$ cat config.mk
export PLATFORM = asap7
export DESIGN_NAME = pipe_stage_skid
export DESIGN_NICKNAME = d
export VERILOG_FILES = /design/src/rtl/pipe_stage_skid.sv
export SDC_FILE = /design/constraint.sdc
export NUM_CORES = 1
export LEC_CHECK = 0
export BUFFER_PORTS_ARGS = -buffer_cell BUFx3_ASAP7_75t_R
export CAP_MARGIN = 20
export CORE_ASPECT_RATIO = 1.2
export CORE_UTILIZATION = 51
export CORNER = TC
export DETAILED_ROUTE_END_ITERATION = 8
export PLACE_DENSITY = 0.78
export SLEW_MARGIN = 10
export SYNTH_ARGS = -nofsm -noshare
export SYNTH_HDL_FRONTEND = slang
export SYNTH_SLANG_ARGS = --single-unit
$ cat constraint.sdc
# times in ps, capacitances in fF
create_clock -name clk -period 305 [get_ports clk]
set_clock_uncertainty 5 [all_clocks]
set_input_delay 30.5 -clock clk [delete_from_list [all_inputs] [get_ports clk]]
set_output_delay 30.5 -clock clk [all_outputs]
set_load 3 [all_outputs]
$ cat src/rtl/pipe_stage_skid.sv
// pipe_stage_skid: pipeline stage register with valid/ready handshake, 2-entry skid buffer, flush and stall counter
module pipe_stage_skid #(
    parameter int CTRL_W     = 8,
    parameter int DATA_W     = 32,
    parameter int CLEAR_DATA = 1,
    parameter int CNT_W      = 16
) (
    input  logic              clk,
    input  logic              rst,
    input  logic              flush,
    input  logic              in_valid,
    output logic              in_ready,
    input  logic [CTRL_W-1:0] in_ctrl,
    input  logic [DATA_W-1:0] in_data,
    output logic              out_valid,
    input  logic              out_ready,
    output logic [CTRL_W-1:0] out_ctrl,
    output logic [DATA_W-1:0] out_data,
    output logic [1:0]        occupancy,
    output logic [CNT_W-1:0]  stall_cnt
);
    typedef enum logic [1:0] {EMPTY, ONE, TWO} state_t;
    state_t            state;
    logic [CTRL_W-1:0] skid_ctrl;
    logic [DATA_W-1:0] skid_data;
    logic              in_fire;
    assign out_valid = state != EMPTY;
    assign in_ready  = state != TWO;
    assign occupancy = state == TWO ? 2'd2 : state == ONE ? 2'd1 : 2'd0;
    assign in_fire   = in_valid & in_ready;
    // main/skid register FSM; flush wins over every handshake, emptying zeroes control
    always_ff @(posedge clk or posedge rst) begin
        if (rst) begin
            state     <= EMPTY;
            out_ctrl  <= '0;
            out_data  <= '0;
            skid_ctrl <= '0;
            skid_data <= '0;
        end else if (flush) begin
            state    <= EMPTY;
            out_ctrl <= '0;
            if (CLEAR_DATA != 0) out_data <= '0;
        end else begin
            case (state)
                EMPTY: if (in_fire) begin
                    state    <= ONE;
                    out_ctrl <= in_ctrl;
                    out_data <= in_data;
                end
                ONE: if (in_fire && out_ready) begin
                    out_ctrl <= in_ctrl;
                    out_data <= in_data;
                end else if (in_fire) begin
                    state     <= TWO;
                    skid_ctrl <= in_ctrl;
                    skid_data <= in_data;
                end else if (out_ready) begin
                    state    <= EMPTY;
                    out_ctrl <= '0;
                    if (CLEAR_DATA != 0) out_data <= '0;
                end
                TWO: if (out_ready) begin
                    state    <= ONE;
                    out_ctrl <= skid_ctrl;
                    out_data <= skid_data;
                end
                default: state <= EMPTY;
            endcase
        end
    end
    // saturating count of cycles the downstream stalls a valid entry
    always_ff @(posedge clk or posedge rst) begin
        if (rst) stall_cnt <= '0;
        else if (out_valid && !out_ready && stall_cnt != '1) stall_cnt <= stall_cnt + 1'b1;
    end
endmodule

==> run summary, run 1 <==
Outcome: complete, but fails checks
Violated checks: hold timing
Port buffer count: 104
N_diodes: 0
Htree depth: 3
Worst Hold Class: in2async
Required time worst endpoint: 348 ps
Slew Limit Fails: 0
Period Utilization, post-route: 97.1%
Place WS: 5.58 ps
DR vias: 5339
Dpl cells: 736
Total track usage: 9.95%
Worst setup SP type: flop
Synth Instances: 448
FMAX: 3380 MHz
Pwr Total: 981 uW
CP startpoint: stall_cnt[3]
Main combinational cell family by area after synthesis: compound AO/OA/AOI/OAI gates
Inserted Clock Buffers: 9
Via-to-Cell Ratio: 6.36
Adder-cell share of the synthesized area: 0%
CP arrival: 339 ps
Pre-antenna DRT Iters: 4
Slew HR: 54.3%
NumNets Final: 787
Share of post-route cells with drive strength above 1: 43.8%
DR WL M3: 788 um
R2R Path Start: stall_cnt[3]
Slew @ Worst Pin: 146 ps
Pin count of the biggest net entering global routing: 47
Synthesis warning total: 1
Sink Count: 98
Final setup fails: 0
Synth Register Bits: 98
Maxcap violations: 0
VDD IR-drop max: 0.00480 V
Iter 0 DRT Violations: 151
Initial Utilization: 51.8%
CP Class: reg2reg
First-pass GRT wire length: 2.44 mm
Post-synthesis xor/xnor area fraction: 2.62%
GP Congestion: 0.546
Grt total ovfl: 0
Worst-case reg-to-reg path depth: 5
Sequential share of the synthesized area: 53.4%
Final Critical Period: 296 ps
Avg WL per Cell: 1.79 um
Compound-cell area share of the yosys netlist: 24.8%
CTS tree: built
Max clock buf depth: 2
Synth unique cells: 25
DRT antenna net count: 0
IO Pins: 105
P&R area growth vs syn: 35.5%
Clock root cell: BUFx4
Simple-gate share of the synthesized area: 9.66%
Worst-path fanout max: 8
DR WL M4: 149 um
Synthesized area: 69.6 um2
Die height: 14.8 um
Crit end category: flop
Die W: 12.7 um
Min setup slack post-route: 8.84 ps
Finished Layout Cells: 840
DR DRC count: 0
HPWL after DPL: 985 um
Minimum hold slack: -0.0318 ps
Pwr/cell area: 10400 nW/um2
RSZ-0062 raised after global routing: false
Fill cells: 670
Number of global-route vias before repair: 5254
Final hold viol count: 1
Insertion delay to the later sink of the worst-skew pair: 65 ps
Die area: 187 um2
CTS clk-pin slew, worst paths: 28 ps
Total leakage power: 0.0697 uW
Area of the multi-input gates: 25.8 um2
Num rows: 47
Core area: 134 um2
WL final: 1.51 mm
Fin util: 70.2%
FF/Latch Area: 37.1 um2
WL M2: 509 um
Syn Area/Cell: 0.155 um2
==> registers in the layout (all words and copies together), names as in the netlist <==
| name | cells |
|---|---|
| out_data | 32 |
| stall_cnt | 16 |
| skid_data | 32 |
| out_ctrl | 8 |
| skid_ctrl | 8 |
| state | 2 |
==> metrics by stage <==
| step | hold WS (ps) | TNS (ps) | cell area, um2 |
|---|---|---|---|
| after floorplan | 20.1 | -5.29 | 73.8 |
| after global placement | 41.7 | 0 | 85.8 |
| after detailed placement | 41.9 | 0 | 85.8 |
| after CTS | 0.258 | 0 | 94.0 |
| after global routing | 0.203 | 0 | 94.3 |
| final | -0.0318 | 0 | 94.3 |
==> path summary, 6_finish.rpt <==
check                                 to  slack, ps
min reg2reg                  out_ctrl[5]         51
min in group clk                state[0]          5
min                        skid_data[26]      -0.03
max                         stall_cnt[4]          9
max in group asynchronous   stall_cnt[4]        193
max reg2reg                 stall_cnt[4]          9
==> synthesized netlist by cell type <==
cell         number  share of area [%]
AO21x1            4               0.50
OR4x2             1               0.17
XNOR2x1           4                1.0
OR5x1             2               0.34
OAI21x1           5               0.84
BUFx2            24                2.5
OR3x2             1               0.15
AND2x2            5               0.63
AOI22x1          40                8.4
AOI21x1           3               0.50
TIEHIx1           1              0.063
OR2x2            41                5.2
OA21x2           40                5.9
NOR2x1            3               0.38
OR3x1            10                1.3
OAI22x1          40                8.4
INVx1           102                6.4
NAND2x1           5               0.63
OR4x1             5               0.73
OA211x2           1               0.17
XNOR2x2           7                1.6
BUFx3             4               0.50
NOR3x1            1               0.23
DFFASRHQNx1      98                 53
AO22x1            1               0.19
==> cells in the final DEF, fill, tap and decap left out <==
cell type and instances:
BUFx3 121, INVx1 100, DFFASRHQNx1 98, TIEHIx1 98
BUFx2 85, OR2x2 41, OA21x2 40, AOI22x1 40
OAI22x1 40, OR3x1 10, BUFx4 9, XNOR2x2 7
BUFx6f 6, AND2x2 5, NAND2x1 5, OR4x1 5
OAI21x1 5, AO21x1 4, XNOR2x1 4, INVx3 4
NOR2x1 3, AOI21x1 3, OR5x1 2, BUFx8 2
INVx2 1, AO22x1 1, OR4x2 1, OR3x2 1
NOR3x1 1, OA211x2 1, BUFx10 1, INVx4 1
BUFx16f 1
==> cells by family (layout without fill, tap and decap cells) <==
kind of cell | count (synthesis) | after routing
compound gates | 134 | 134
xor+xnor | 11 | 11
other cells | 1 | 98
simple gates | 74 | 74
buf+inv | 130 | 331
flops | 98 | 98
==> what timing repair did <==
item,in CTS,in global routing
setup buffers,3,0
setup endpoints to repair,2,2
resized for setup,4,1
hold endpoints to repair,125,1
cloned,0,1
hold buffers,84,1
==> layer usage <==
metal	global-route usage, %	part of all wire, %
M2	21.9	34
M3	20.8	52
M4	3.03	9.9
M5	3.00	3.9
M6	0	0
M7	0	0
==> layout make-up <==
type                    count  share of cell area (%)
multi-input cells         219                    27.4
clock buffers              11                    1.38
repair buffers            214                    19.3
inverters                 102                    4.78
well taps                  94                    2.91
flip-flops and latches     98                    39.4
clock inverters             4                   0.325
tie cells                  98                    4.55
==> worst max-delay path, cell delays in order, from the launching register on <==
cell and delay, ps:
DFFASRHQNx1 65, OR4x2 58, OR5x1 56, OAI21x1 37
OR3x1 33, AND2x2 23
==> power breakdown <==
part	leakage (uW)	internal [uW]	switching (uW)
Sequential	0.0165	399	31.3
Clock	0.00195	83.6	122
Combinational	0.0512	162	183
No activity file was read; power rests on OpenSTA's default activity.
==> run 2: changes to the inputs <==
--- a/config.mk
+++ b/config.mk
@@ -12,6 +12,7 @@
 export CORNER = TC
 export DETAILED_ROUTE_END_ITERATION = 8
 export PLACE_DENSITY = 0.78
+export RECOVER_POWER = 100
 export SLEW_MARGIN = 10
 export SYNTH_ARGS = -nofsm -noshare
 export SYNTH_HDL_FRONTEND = slang
==> run summary, run 2 (synthesis results as in run 1) <==
Outcome: complete, but fails checks
Violated checks: slew limit
Slew Limit Fails: 47 (+47)
Flop-to-flop setup slack: 9 ps (about the same)
DR DRC count: 0 (unchanged)
Htree depth: 3 (unchanged)
Pin count of the biggest net entering global routing: 47 (unchanged)
RSZ-0062 raised after global routing: false
R2R Path Start: stall_cnt[3]
Int Pwr: 634 uW (-1.6%)
GP Congestion: 0.546 (unchanged)
Min setup slack post-route: 9.18 ps (+0.342 ps)
Worst Hold Class: in2reg
Period Utilization, post-route: 97.0% (-0.11 points)
Inserted Clock Buffers: 9 (unchanged)
Fill cells: 715 (+6.7%)
Power share of the clock group: 21.2% (+0.2 points)
Port buffer count: 104 (unchanged)
Max clock buf depth: 2 (unchanged)
Die area: 187 um2 (unchanged)
Worst-case reg-to-reg path depth: 5 (unchanged)
Reg2reg end: stall_cnt[4]
First-pass GRT wire length: 2.44 mm (unchanged)
Part of the power in registers: 44.4% (+0.6 points)
Number of global-route vias before repair: 5254 (unchanged)
Most frequent cells in the layout: 151 x BUFx2, 101 x INVx1, 98 x DFFASRHQNx1, 98 x TIEHIx1, 56 x BUFx3
Initial Utilization: 51.8% (unchanged)
Required time worst endpoint: 348 ps (about the same)
Minimum hold slack: 4.88 ps (+4.91 ps)
Finished Layout Cells: 840 (unchanged)
DR vias: 5320 (-0.36%)
Avg WL per Cell: 1.79 um (about the same)
Area of the multi-input gates: 25.8 um2 (unchanged)
Slew @ Worst Pin: 391 ps (+245 ps)
CP startpoint: stall_cnt[3]
Pwr Total: 970 uW (-1.2%)
CP arrival: 338 ps (about the same)
Total leakage power: 0.0662 uW (-5.0%)
IO Pins: 105 (unchanged)
Grt total ovfl: 0 (unchanged)
Final setup fails: 0 (unchanged)
Core area: 134 um2 (unchanged)
CTS tree: built
CP Class: reg2reg
Sw Ratio: 34.6% (+0.27 points)
DRT antenna net count: 0 (unchanged)
Iter 0 DRT Violations: 138 (-8.6%)
Total track usage: 9.95% (unchanged)
Num rows: 47 (unchanged)
Gate power share: 34.4% (-0.8 points)
Via-to-Cell Ratio: 6.33 (-0.36%)
Pre-antenna DRT Iters: 4 (unchanged)
NumNets Final: 787 (unchanged)
Fin util: 69.4% (-0.78 points)
VDD IR-drop max: 0.00477 V (-0.64%)
Clock root cell: BUFx4
Final hold viol count: 0 (-1)
N_diodes: 0 (unchanged)
Die height: 14.8 um (unchanged)
Maxcap violations: 0 (unchanged)
Final Critical Period: 296 ps (-0.342 ps)
Place WS: 5.58 ps (unchanged)
Crit end category: flop
CTS clk-pin slew, worst paths: 28 ps (about the same)
Insertion delay to the later sink of the worst-skew pair: 66 ps (about the same)
Switching power: 335 uW (-0.38%)
Worst setup SP type: flop
FF/Latch Area: 37.1 um2 (unchanged)
P&R area growth vs syn: 34.0%
Top Registers: out_data: 32 flops, skid_data: 32 flops, stall_cnt: 16 flops
Worst-path fanout max: 8 (unchanged)
Pwr/cell area: 10400 nW/um2 (about the same)
HPWL after DPL: 985 um (unchanged)
Dpl cells: 736 (unchanged)
Commonest non-fill, non-tap cell in the layout: BUFx2
Sink Count: 98 (unchanged)
Slew HR: -22.3% (-77 points)
Share of post-route cells with drive strength above 1: 43.7% (-0.13 points)
Die W: 12.7 um (unchanged)
WL final: 1.51 mm (about the same)
FMAX: 3380 MHz (+0.12%)
Crit path capture: stall_cnt[4]
==> run 2: how the worst min path moves through the flow <==
stage | from | end | cells past startpoint
6_report | in_valid | state[0] | 4
4_1_cts | flush | state[0] | 4
2_1_floorplan | flush | state[0] | 1
3_5_place_dp | flush | state[0] | 2
3_3_place_gp | flush | state[0] | 2
5_1_grt | in_valid | state[0] | 4
==> run 2: layout make-up <==
class	count	share of cell area, %
Multi-Input combinational cell	219	27.7
Inverter	102	4.80
Tap cell	94	2.94
Tie cell	98	4.60
Clock buffer	11	1.39
Sequential cell	98	39.9
Timing Repair Buffer	214	18.4
Clock inverter	4	0.328
==> run 2: power by group through the flow <==
stage / Sequential (uW) / Combinational (uW) / Clock (uW)
global route: 434 / 350 / 218
global placement: 440 / 316 / 0
CTS: 430 / 344 / 207
finish: 430 / 334 / 206
floorplan: 442 / 227 / 0
detailed placement: 441 / 321 / 0
==> run 2: repair_timing <==
| item | CTS | global route |
|---|---|---|
| setup buffers | 3 | 0 |
| endpoints found under the setup margin | 2 | 2 |
| hold buffers | 84 | 1 |
| endpoints found under the hold margin | 125 | 1 |
| resized for setup | 4 | 1 |
| pin swaps | 0 | 0 |
| cloned | 0 | 1 |
==> run 2: worst max-delay path, cell delays in order, from the launching register on <==
cell and delay (ps):
DFFASRHQNx1 66, OR4x2 58, OR5x1 56, OAI21x1 36
OR3x1 33, AND2x2 23
==> run 2: metal layers <==
layer  track usage [%]  routed length, um
M3                20.8                786
M6                   0                  0
M4                3.03                150
M5                3.00                 57
M7                   0                  0
M2                21.9                511
==> run 2: stage by stage <==
stage                     setup TNS, ps  instance area [um2]
after floorplan                   -5.29                 73.8
after global placement                0                 85.8
after detailed placement              0                 85.8
after CTS                             0                 94.0
after global routing                  0                 93.2
final                                 0                 93.2
